[src/rtl/tiny_alu_pkg.sv]
// Shared constants, tag type and popcount helper for the tiny_alu datapath.
package tiny_alu_pkg;

  localparam int   W       = 4;
  localparam logic OP_XOR  = 1'b0;
  localparam logic OP_AND  = 1'b1;
  localparam int   ALU_LAT = 2;
  localparam int   TAG_W   = ALU_LAT + 1;

  typedef logic [TAG_W-1:0] tag_t;

  function automatic logic [1:0] tag_popcount(input tag_t v);
    logic [1:0] n;
    n = 2'd0;
    for (int i = 0; i < TAG_W; i++) begin
      n = n + {1'b0, v[i]};
    end
    return n;
  endfunction

endpackage

[src/rtl/tiny_alu_rfifo.sv]
// Circular result FIFO with wrap-around pointers and a separate occupancy count.
module tiny_alu_rfifo #(
  parameter int W     = 4,
  parameter int DEPTH = 4
) (
  input  logic                     clk,
  input  logic                     rst,
  input  logic                     push,
  input  logic [W-1:0]             push_data,
  input  logic                     pop,
  output logic [W-1:0]             head,
  output logic [$clog2(DEPTH):0]   count,
  output logic                     empty,
  output logic                     full
);

  localparam int AW = $clog2(DEPTH);

  logic [W-1:0]  mem_r [DEPTH];
  logic [AW-1:0] wr_ptr_r;
  logic [AW-1:0] rd_ptr_r;
  logic [AW:0]   count_r;
  logic          do_push_s;
  logic          do_pop_s;

  assign empty     = (count_r == {(AW+1){1'b0}});
  assign full      = (count_r == (AW+1)'(DEPTH));
  assign count     = count_r;
  assign do_push_s = push && !full;
  assign do_pop_s  = pop && !empty;

  // storage write; contents are only observed through head when non-empty
  always_ff @(posedge clk) begin
    if (do_push_s) begin
      mem_r[wr_ptr_r] <= push_data;
    end
  end

  // pointers and occupancy
  always_ff @(posedge clk or posedge rst) begin
    if (rst) begin
      wr_ptr_r <= {AW{1'b0}};
      rd_ptr_r <= {AW{1'b0}};
      count_r  <= {(AW+1){1'b0}};
    end else begin
      if (do_push_s) wr_ptr_r <= wr_ptr_r + AW'(1);
      if (do_pop_s)  rd_ptr_r <= rd_ptr_r + AW'(1);
      case ({do_push_s, do_pop_s})
        2'b10:   count_r <= count_r + (AW+1)'(1);
        2'b01:   count_r <= count_r - (AW+1)'(1);
        default: count_r <= count_r;
      endcase
    end
  end

  // head is forced to zero while empty so stale entries never leak out
  always_comb begin
    head = {W{1'b0}};
    if (!empty) begin
      head = mem_r[rd_ptr_r];
    end else begin
      head = {W{1'b0}};
    end
  end

endmodule

[src/rtl/tiny_alu_seq_chk.sv]
// Invariant checker for the sequencer: credits must keep the FIFO from overflowing.
module tiny_alu_seq_chk #(
  parameter int DEPTH = 4
) (
  input logic                   clk,
  input logic                   rst,
  input logic                   push,
  input logic                   full,
  input logic [$clog2(DEPTH):0] count
);

  // sampled every edge outside reset
  always @(posedge clk) begin
    if (!rst) begin
      assert (!(push && full))
        else $error("tiny_alu_seq: result push while FIFO full");
      assert (count <= ($clog2(DEPTH)+1)'(DEPTH))
        else $error("tiny_alu_seq: FIFO count %0d exceeds depth", count);
    end
  end

endmodule

[src/rtl/tiny_alu_seq.sv]
// Command sequencer around tiny_alu: issues a/b/op, tracks latency with tags, buffers y.
module tiny_alu_seq
  import tiny_alu_pkg::*;
#(
  parameter int W     = tiny_alu_pkg::W,
  parameter int DEPTH = 4
) (
  input  logic         clk,
  input  logic         rst,
  input  logic         cmd_valid,
  output logic         cmd_ready,
  input  logic         cmd_op,
  input  logic [W-1:0] cmd_a,
  input  logic [W-1:0] cmd_b,
  output logic [W-1:0] alu_a,
  output logic [W-1:0] alu_b,
  output logic         alu_op,
  input  logic [W-1:0] alu_y,
  output logic         res_valid,
  input  logic         res_ready,
  output logic [W-1:0] res_data,
  output logic         busy
);

  localparam int AW = $clog2(DEPTH);
  localparam int CW = AW + 2;

  tag_t          tags_r;
  logic          op_pipe_r;
  logic          accept_s;
  logic          push_s;
  logic [AW:0]   count_s;
  logic          empty_s;
  logic          full_s;
  logic [CW-1:0] total_s;

  // credits come from registered state only; a same-cycle pop is not anticipated
  assign total_s   = CW'(tag_popcount(tags_r)) + CW'(count_s);
  assign cmd_ready = (total_s < CW'(DEPTH));
  assign accept_s  = cmd_valid && cmd_ready;
  assign push_s    = tags_r[TAG_W-1];
  assign res_valid = !empty_s;
  assign busy      = (|tags_r) || (count_s != {(AW+1){1'b0}});

  // in-flight tags; the top bit lines up with y being valid for this command
  always_ff @(posedge clk or posedge rst) begin
    if (rst) begin
      tags_r <= {TAG_W{1'b0}};
    end else begin
      tags_r <= {tags_r[TAG_W-2:0], accept_s};
    end
  end

  // operands go out at the accept edge, op one edge later to meet the ALU's sampling
  always_ff @(posedge clk or posedge rst) begin
    if (rst) begin
      alu_a     <= {W{1'b0}};
      alu_b     <= {W{1'b0}};
      op_pipe_r <= 1'b0;
      alu_op    <= 1'b0;
    end else begin
      if (accept_s) begin
        alu_a     <= cmd_a;
        alu_b     <= cmd_b;
        op_pipe_r <= cmd_op;
      end
      alu_op <= op_pipe_r;
    end
  end

  tiny_alu_rfifo #(
    .W     (W),
    .DEPTH (DEPTH)
  ) u_rfifo (
    .clk       (clk),
    .rst       (rst),
    .push      (push_s),
    .push_data (alu_y),
    .pop       (res_ready),
    .head      (res_data),
    .count     (count_s),
    .empty     (empty_s),
    .full      (full_s)
  );

  tiny_alu_seq_chk #(
    .DEPTH (DEPTH)
  ) u_chk (
    .clk   (clk),
    .rst   (rst),
    .push  (push_s),
    .full  (full_s),
    .count (count_s)
  );

endmodule

[config.mk]
export PLATFORM = ihp-sg13g2
export DESIGN_NAME = tiny_alu_seq
export DESIGN_NICKNAME = d
export VERILOG_FILES = /design/src/rtl/tiny_alu_pkg.sv /design/src/rtl/tiny_alu_rfifo.sv /design/src/rtl/tiny_alu_seq_chk.sv /design/src/rtl/tiny_alu_seq.sv
export SDC_FILE = /design/constraint.sdc
export NUM_CORES = 1
export LEC_CHECK = 0
export ABC_AREA = 0
export BUFFER_PORTS_ARGS = -buffer_cell sg13g2_buf_2
export CORE_MARGIN = 18
export CORE_UTILIZATION = 59
export CTS_CLUSTER_SIZE = 5
export DETAILED_ROUTE_END_ITERATION = 7
export MAX_ROUTING_LAYER = Metal4
export PLACE_DENSITY = 0.92
export SLEW_MARGIN = 10
export SYNTH_ARGS = -nofsm -noshare
export SYNTH_HDL_FRONTEND = slang
export SYNTH_HIERARCHICAL = 1
export SYNTH_SLANG_ARGS = --single-unit
export TNS_END_PERCENT = 100
[constraint.sdc]
create_clock -name clk -period 1.8 [get_ports clk]
set_input_delay 0.36 -clock clk [delete_from_list [all_inputs] [get_ports clk]]
set_output_delay 0.36 -clock clk [all_outputs]
set_load 0.1 [all_outputs]
==> results.json, run 1 <==
{
  "status": "complete, no violations",
  "ys.flop_type": "dfrbpq_1",
  "slew_viol_final": 0,
  "via_per_inst": 5.99,
  "final_util": 0.729,
  "timing.rr.end": "alu_a[0]",
  "htreeDepth": 3,
  "cts_setup_buffers": 0,
  "path_clk_slew_ps": 40,
  "first_pass_iters": 4,
  "yosys-top-cells-count": "dfrbpq_1, mux2_1, and2_1, nor2b_1, inv_1",
  "die_area_um2": 11800,
  "fp.dieH_um": 109,
  "fin_worst_skew_ps": 3.65,
  "rsz0062_at_grt": "false",
  "slowest_stage": "dfrbpq_1",
  "cpLargestDelayFamily": "simple AND/OR/NAND/NOR gates",
  "wl_per_cell_um": 25.8,
  "clock.fmax_ghz": 0.667,
  "core_area_um2": 4900,
  "nets": 206,
  "yosys.area_share.simple": 0.114,
  "route.detailed.drc": 0,
  "cp_max_fo": 6,
  "worstPathRequired_ps": 1440,
  "fin_tns_setup_ps": 0,
  "rows": 18,
  "p_int_w": 0.00245,
  "die_w_um": 109,
  "area_delta_synth_final_pct": 14.8,
  "gr-usage-all-layers": 0.0881,
  "p_leak_nw": 108,
  "grt_max_degree": 9,
  "maxCapViolations": 0,
  "vdd_ir_drop_max_v": 0.00585,
  "grt_pass1_wl_mm": 8.22,
  "cts_buffers": 9,
  "vias": 1145,
  "path_class": "reg2out",
  "synthTopCellsByArea": "dfrbpq_1, mux2_1, mux4_1, and2_1, nor2b_1",
  "grt_pass1_vias": 1207,
  "cp-start-kind": "flop",
  "path_depth": 4,
  "synth_xor_area_frac": 0.0187,
  "period_needed_ps": 1500,
  "syn_inst": 132,
  "slew_headroom": 0.859,
  "cts_sinks": 36,
  "routabilityCongestion": 0.664,
  "cts-root-buf": "buf_4",
  "max-clock-path-buffers": 2,
  "crit_path_end_kind": "output port",
  "rrSetupSlack_ps": 480,
  "min_path_cells": 0,
  "antenna_found_initial": 0,
  "drv_fanout": 0,
  "crit_arrival_ps": 1140,
  "cts-hold-fix-buffers": 0,
  "yosysMostFrequentCell": "dfrbpq_1",
  "clkPwrFrac": 0.092,
  "ys_types": 34,
  "hold_viol": 0,
  "syn_area_per_cell_um2": 23.6,
  "hp-start": "op_pipe_r",
  "period_share": 0.833,
  "synth_top_area_share": 0.567,
  "setup_viol": 0,
  "hold_ws_ps": 214,
  "dpl_worst_slack_ps": 485,
  "num_tap_cells": 0,
  "synth-compound-area-share": 0.0402,
  "tritoncts": "built",
  "synth_comb_area_leader": "multiplexers",
  "reg2regPathDepth": 5,
  "post_cts_resized": 0,
  "synth-seq-area-share": 0.567,
  "diodes": 0,
  "p_comb_frac": 0.448,
  "p_seq_frac": 0.460,
  "port_buffers": 32,
  "layout-drive-gt1-share": 0.246,
  "crit_chain": "or2_1 -> a221oi_1 -> and2_1 -> buf_2",
  "p_sw_w": 0.00152,
  "yosysWarningCount": 4,
  "hold_path.class": "reg2reg",
  "power.density_nw_per_um2": 1110,
  "p_sw_frac": 0.383,
  "floorplan.initialDensity": 0.635,
  "tightest_slew_ps": 353,
  "clock_latency_ps": 220,
  "ys_ff_latch": 36,
  "pin_count": 33,
  "layout_setup_ws_ps": 300,
  "muxShareOfSynthArea": 0.201,
  "place_hpwl_mm": 3.92,
  "grt_overflow": 0,
  "rr_startpoint": "u_rfifo/count[0]",
  "synth.largest_area_cell": "dfrbpq_1",
  "critical_path_buf_inv_count": 1,
  "routed_wl_mm": 4.93,
  "slowest_delay_ps": 240,
  "min_to": "alu_op",
  "netlist_area_um2": 3110,
  "postRouteAntennaNets": 0,
  "drt_iter0_markers": 58
}
-- routing by layer --
layer / track usage / wire, um / vias to the layer above / part of all wire
Metal2: 0.174 / 2780 / 532 / 0.56
Metal1: - / - / 589 / -
Metal4: 0 / 68 / 0 / 0.014
Metal5: - / 0 / - / 0
Metal3: 0.0897 / 2090 / 24 / 0.42
-- worst reg2reg max path: stages (launching register included) --
cell and delay, ps:
dfrbpq_1 240, or2_1 150, a221oi_1 180, and3_1 190, buf_1 220, mux2_1 220
-- worst max-delay path by stage --
| stage | startpoint | end | slack (ps) |
|---|---|---|---|
| after global routing | u_rfifo/rd_ptr_r[0] | res_data[2] | 250 |
| after floorplan | u_rfifo/rd_ptr_r[0] | res_data[0] | 330 |
| after detailed placement | u_rfifo/count[0] | alu_a[0] | 490 |
| after CTS | u_rfifo/rd_ptr_r[0] | res_data[2] | 300 |
| final | u_rfifo/count[0] | cmd_ready | 300 |
| after global placement | u_rfifo/rd_ptr_r[0] | res_data[2] | 570 |
-- cells in the final DEF, fill, tap and decap left out, drive strengths merged --
master,count
a21o,2
nor2b,7
nand3b,1
nand2b,3
inv,10
nand2,5
a22oi,1
a221oi,2
mux4,4
nor3,3
and4,1
nor2,3
o21ai,2
mux2,26
nor4,2
or2,1
xnor2,4
and2,7
nand3,2
tiehi,16
a21oi,4
buf,48
and3,1
dfrbpq,36
-- flip-flops by register name, indices dropped and copies added, names as in the netlist --
signal,count
u_rfifo/mem_r,16
alu_a,4
alu_b,4
tags_r,3
u_rfifo/count,3
u_rfifo/rd_ptr_r,2
u_rfifo/wr_ptr_r,2
alu_op,1
op_pipe_r,1
-- power by group through the flow --
stage,Clock (W),Combinational (W),Sequential [W]
2_1_floorplan,0,0.00124,0.00211
3_3_place_gp,0,0.00174,0.00181
3_5_place_dp,0,0.00178,0.00184
4_1_cts,0.000375,0.00179,0.00183
5_1_grt,0.000410,0.00188,0.00187
6_report,0.000365,0.00178,0.00183
-- per-stage QoR --
step	std cells	power, W	instance area (um^2)
final	191	0.00398	3570
after global routing	191	0.00415	3570
after CTS	191	0.00400	3570
after detailed placement	178	0.00363	3420
after global placement	178	0.00355	3420
after floorplan	147	0.00336	3220
-- logic make-up (layout without fill, tap and decap cells) --
kind of cell | after synthesis | in the layout
flip-flops | 36 | 36
XOR/XNOR | 4 | 4
AO/OA/AOI/OAI | 11 | 11
multiplexers | 30 | 30
AND/OR/NAND/NOR | 36 | 36
buffers and inverters | 14 | 58
other | 1 | 16
-- area by class of cell --
type / instances / area [um^2]
Clock buffer: 9 / 131
Clock inverter: 4 / 21.8
Fill cell: 204 / 1330
Inverter: 6 / 38.1
Multi-Input combinational cell: 81 / 1160
Sequential cell: 36 / 1760
Tie cell: 16 / 116
Timing Repair Buffer: 39 / 341
No activity file was read; power rests on OpenSTA's default activity.
==> inputs of run 2 (changes only) <==
--- a/config.mk
+++ b/config.mk
@@ -8,11 +8,11 @@
 export ABC_AREA = 0
 export BUFFER_PORTS_ARGS = -buffer_cell sg13g2_buf_2
 export CORE_MARGIN = 18
-export CORE_UTILIZATION = 59
+export CORE_UTILIZATION = 50
 export CTS_CLUSTER_SIZE = 5
 export DETAILED_ROUTE_END_ITERATION = 7
 export MAX_ROUTING_LAYER = Metal4
-export PLACE_DENSITY = 0.92
+export PLACE_DENSITY = 0.83
 export SLEW_MARGIN = 10
 export SYNTH_ARGS = -nofsm -noshare
 export SYNTH_HDL_FRONTEND = slang
==> constraint.sdc (replaced) <==
create_clock -name clk -period 1.2 [get_ports clk]
set_input_delay 0.24 -clock clk [delete_from_list [all_inputs] [get_ports clk]]
set_output_delay 0.24 -clock clk [all_outputs]
set_load 0.1 [all_outputs]
==> results.json, run 2 (synthesized netlist as in run 1, its figures left out) <==
{
  "layout_common_cells": "dfrbpq_1, buf_2, mux2_1",
  "postRouteAntennaNets": 0,
  "first_pass_iters": 4,
  "path_clk_slew_ps": 40,
  "drv_fanout": 0,
  "cp-start-kind": "flop",
  "grt_overflow": 0,
  "cts_buffers": 9,
  "core_area_um2": 5910,
  "period_needed_ps": 1210,
  "slew_headroom": 0.913,
  "worstPathRequired_ps": 960,
  "diodes": 0,
  "reg_top3": "u_rfifo/mem_r (16), alu_a (4), alu_b (4)",
  "wl_per_cell_um": 26.5,
  "violations": "setup timing",
  "final_util": 0.652,
  "floorplan.initialDensity": 0.526,
  "status": "finished, violations left",
  "hold_viol": 0,
  "cts_sinks": 36,
  "rsz0062_at_grt": "true",
  "fin_worst_skew_ps": 2.49,
  "antenna_found_initial": 0,
  "via_per_inst": 5.85,
  "nets": 220,
  "rows": 20,
  "pin_count": 33,
  "grt_pass1_vias": 1236,
  "tritoncts": "built",
  "crit_path_end_kind": "output port",
  "fp.dieH_um": 115,
  "die_w_um": 115,
  "slew_viol_final": 0,
  "hold_path.class": "in2reg",
  "clock.fmax_ghz": 0.827,
  "dpl_cell_area_um2": 3510,
  "port_buffers": 32,
  "crit_arrival_ps": 970,
  "cp_max_fo": 4,
  "layout-drive-gt1-share": 0.307,
  "setup_viol": 1,
  "place_hpwl_mm": 4.06,
  "path_class": "reg2out",
  "routabilityCongestion": 0.570,
  "grt_max_degree": 9,
  "tightest_slew_ps": 218,
  "cts-root-buf": "buf_4",
  "largest_register_ffs": 16,
  "route.detailed.drc": 0,
  "regMostFlops": "u_rfifo/mem_r",
  "maxCapViolations": 0,
  "gr-usage-all-layers": 0.0850,
  "routed_wl_mm": 5.43,
  "max-clock-path-buffers": 2,
  "num_tap_cells": 0,
  "grt_pass1_wl_mm": 8.37,
  "layout_commonest_cell": "dfrbpq_1",
  "postLayoutCellArea_um2": 3860,
  "period_share": 1.01,
  "clock_latency_ps": 230,
  "die_area_um2": 13200,
  "htreeDepth": 3,
  "vias": 1199,
  "drt_iter0_markers": 63,
  "area_delta_synth_final_pct": 24.0,
  "layout_setup_ws_ps": -9.50
}
## run 2: cell types whose count changed in the layout (fill, tap and decap cells not counted)
cell and delta:
buf_8 +9, buf_1 +8, buf_2 -5, dfrbpq_1 -4, dfrbpq_2 +4, nor2b_1 -4, nor2b_2 +4, buf_4 +2
and3_1 -1, and3_2 +1, nor4_1 -1, nor4_2 +1
## run 2: per-stage QoR
stage | worst slack, ps | hold slack (ps) | cells | setup TNS [ps]
CTS | -19.4 | 196 | 199 | -19.4
floorplan | 64.4 | 193 | 147 | 0
global route | -71.8 | 187 | 205 | -218
detailed placement | 48.4 | 197 | 185 | 0
global placement | 105 | 196 | 185 | 0
finish | -9.50 | 203 | 205 | -9.50
## run 2: final timing paths
check	startpoint	end	slack (ps)	cells after the start
worst max-delay path	u_rfifo/count[0]	cmd_ready	-9	5
worst max register to register	u_rfifo/count[0]	alu_a[1]	80	6
min in group asynchronous	rst	tags_r[2]	340	2
worst min register to register	op_pipe_r	alu_op	210	0
max in group asynchronous	rst	op_pipe_r	660	3
worst min-delay path	cmd_a[2]	alu_a[2]	200	2
## run 2: timing repair
action,in CTS,in global routing
setup endpoints to repair,7,15
hold buffers,0,0
hold endpoints to repair,0,0
resized for setup,19,4
setup buffers,1,7
pin swaps,2,5
## run 2: metal layers
layer	GRT usage	routed length, um	up-vias
Metal2	0.163	2960	551
Metal5	-	0	-
Metal1	-	-	622
Metal4	0.00147	139	0
Metal3	0.0891	2330	26
## run 2: layout make-up
class                      count  area, um^2
inverter                       6        38.1
sequential                    36        1770
clock buffer                   9         131
fill                         280        2060
multi-input combinational     81        1190
tie                           16         116
timing repair buffer          53         595
clock inverter                 4        21.8
## run 2: critical path, stage by stage, from the launching register on
cell and delay [ps]:
dfrbpq_2 190, or2_1 120, buf_1 70, a22oi_1 110, and2_1 130, buf_8 110
Power of run 2 is left out: the tool's default activity adds up to more than one toggle a clock period on the data nets, which glitch-free logic cannot reach.
==> inputs of run 3 (changes only) <==
--- a/config.mk
+++ b/config.mk
@@ -7,7 +7,6 @@
 export LEC_CHECK = 0
 export ABC_AREA = 0
 export BUFFER_PORTS_ARGS = -buffer_cell sg13g2_buf_2
-export CORE_MARGIN = 18
 export CORE_UTILIZATION = 50
 export CTS_CLUSTER_SIZE = 5
 export DETAILED_ROUTE_END_ITERATION = 7
==> results.json, run 3 (synthesized netlist as in run 1, its figures left out) <==
{
  "nets": 218,
  "wl_per_cell_um": 25.3,
  "cts-root-buf": "buf_4",
  "period_needed_ps": 1220,
  "cts_sinks": 36,
  "rows": 20,
  "core_area_um2": 5910,
  "diodes": 0,
  "route.detailed.drc": 0,
  "drv_fanout": 0,
  "drt_iter0_markers": 71,
  "first_pass_iters": 4,
  "gr-usage-all-layers": 0.0804,
  "crit_path_end": "cmd_ready",
  "htreeDepth": 3,
  "startpoint": "tags_r[2]",
  "clock.fmax_ghz": 0.817,
  "rr_startpoint": "tags_r[2]",
  "hold_viol": 0,
  "via_per_inst": 5.61,
  "largest_register_ffs": 16,
  "max-clock-path-buffers": 2,
  "tightest_slew_ps": 216,
  "postRouteAntennaNets": 0,
  "cts_buffers": 9,
  "die_area_um2": 13000,
  "hold_ws_ps": 209,
  "layout_common_cells": "dfrbpq_1, mux2_1, buf_2",
  "vias": 1139,
  "slew_headroom": 0.914,
  "grt_max_degree": 9,
  "period_share": 1.02,
  "status": "finished, violations left",
  "maxCapViolations": 0,
  "hold_path.class": "in2reg",
  "tritoncts": "built",
  "cp_max_fo": 4,
  "num_tap_cells": 0,
  "rsz0062_at_grt": "true",
  "port_buffers": 32,
  "floorplan.initialDensity": 0.526,
  "fin_worst_skew_ps": 4.49,
  "layout_setup_ws_ps": -24.5,
  "cp-start-kind": "flop",
  "regMostFlops": "u_rfifo/mem_r",
  "grt_pass1_vias": 1208,
  "slew_viol_final": 0,
  "reg_top3": "u_rfifo/mem_r (16), alu_a (4), alu_b (4)",
  "layout-drive-gt1-share": 0.296,
  "area_delta_synth_final_pct": 22.6,
  "antenna_found_initial": 0,
  "violations": "setup timing",
  "reg2regPathDepth": 7,
  "timing.rr.end": "alu_a[1]",
  "grt_overflow": 0,
  "path_class": "reg2out",
  "grt_pass1_wl_mm": 7.88,
  "rrSetupSlack_ps": 30,
  "path_clk_slew_ps": 40,
  "fp.dieH_um": 114,
  "place_hpwl_mm": 3.90,
  "routed_wl_mm": 5.13,
  "pin_count": 33,
  "die_w_um": 114,
  "clock_latency_ps": 220,
  "layout_commonest_cell": "dfrbpq_1",
  "crit_arrival_ps": 980,
  "setup_viol": 1,
  "routabilityCongestion": 0.571,
  "crit_path_end_kind": "output port",
  "worstPathRequired_ps": 960
}
## run 3: cell types whose count changed in the layout (fill, tap and decap cells not counted)
cell,before,now
buf_2,27,26
buf_8,9,8
nor4_1,0,1
nor4_2,2,1
## run 3: layer usage
metal | wire (um) | vias to the layer above | GRT usage
Metal3 | 2180 | 20 | 0.0836
Metal4 | 89 | 0 | 0.00112
Metal5 | 0 | - | -
Metal2 | 2860 | 504 | 0.156
Metal1 | - | 615 | -
## run 3: how the worst min path moves through the flow
stage	slack, ps	start	cells past startpoint	to
3_3_place_gp	200	op_pipe_r	0	alu_op
4_1_cts	200	cmd_b[0]	2	alu_b[0]
2_1_floorplan	190	op_pipe_r	0	alu_op
6_report	210	cmd_b[0]	2	alu_b[0]
5_1_grt	190	cmd_b[1]	2	alu_b[1]
3_5_place_dp	200	op_pipe_r	0	alu_op
## run 3: critical path, stage by stage, from the launching register on
cell	delay, ps
dfrbpq_2	190
or2_1	130
buf_1	80
a22oi_1	120
and2_1	130
buf_8	110
## run 3: cell type report
type	instances	area (um^2)
Timing Repair Buffer	51	562
Sequential cell	36	1770
Fill cell	288	2100
Tie cell	16	116
Inverter	6	38.1
Clock inverter	4	21.8
Clock buffer	9	131
Multi-Input combinational cell	81	1180
## run 3: what timing repair did
item | CTS | global route
hold buffers | 0 | 0
pin swaps | 3 | 4
endpoints found under the setup margin | 5 | 15
setup buffers | 5 | 4
resized for setup | 14 | 4
## run 3: through the flow
| stage | setup TNS, ps | setup WS, ps | utilization | instances | instance area [um^2] |
|---|---|---|---|---|---|
| 3_3_place_gp | 0 | 95.3 | 0.593 | 182 | 3510 |
| 6_report | -24.5 | -24.5 | 0.645 | 203 | 3820 |
| 3_5_place_dp | 0 | 74.7 | 0.593 | 182 | 3510 |
| 2_1_floorplan | 0 | 64.4 | - | 147 | 3240 |
| 4_1_cts | -9.26 | -6.70 | 0.638 | 200 | 3770 |
| 5_1_grt | -300 | -107 | 0.645 | 203 | 3820 |
Power of run 3 is left out for the same reason.
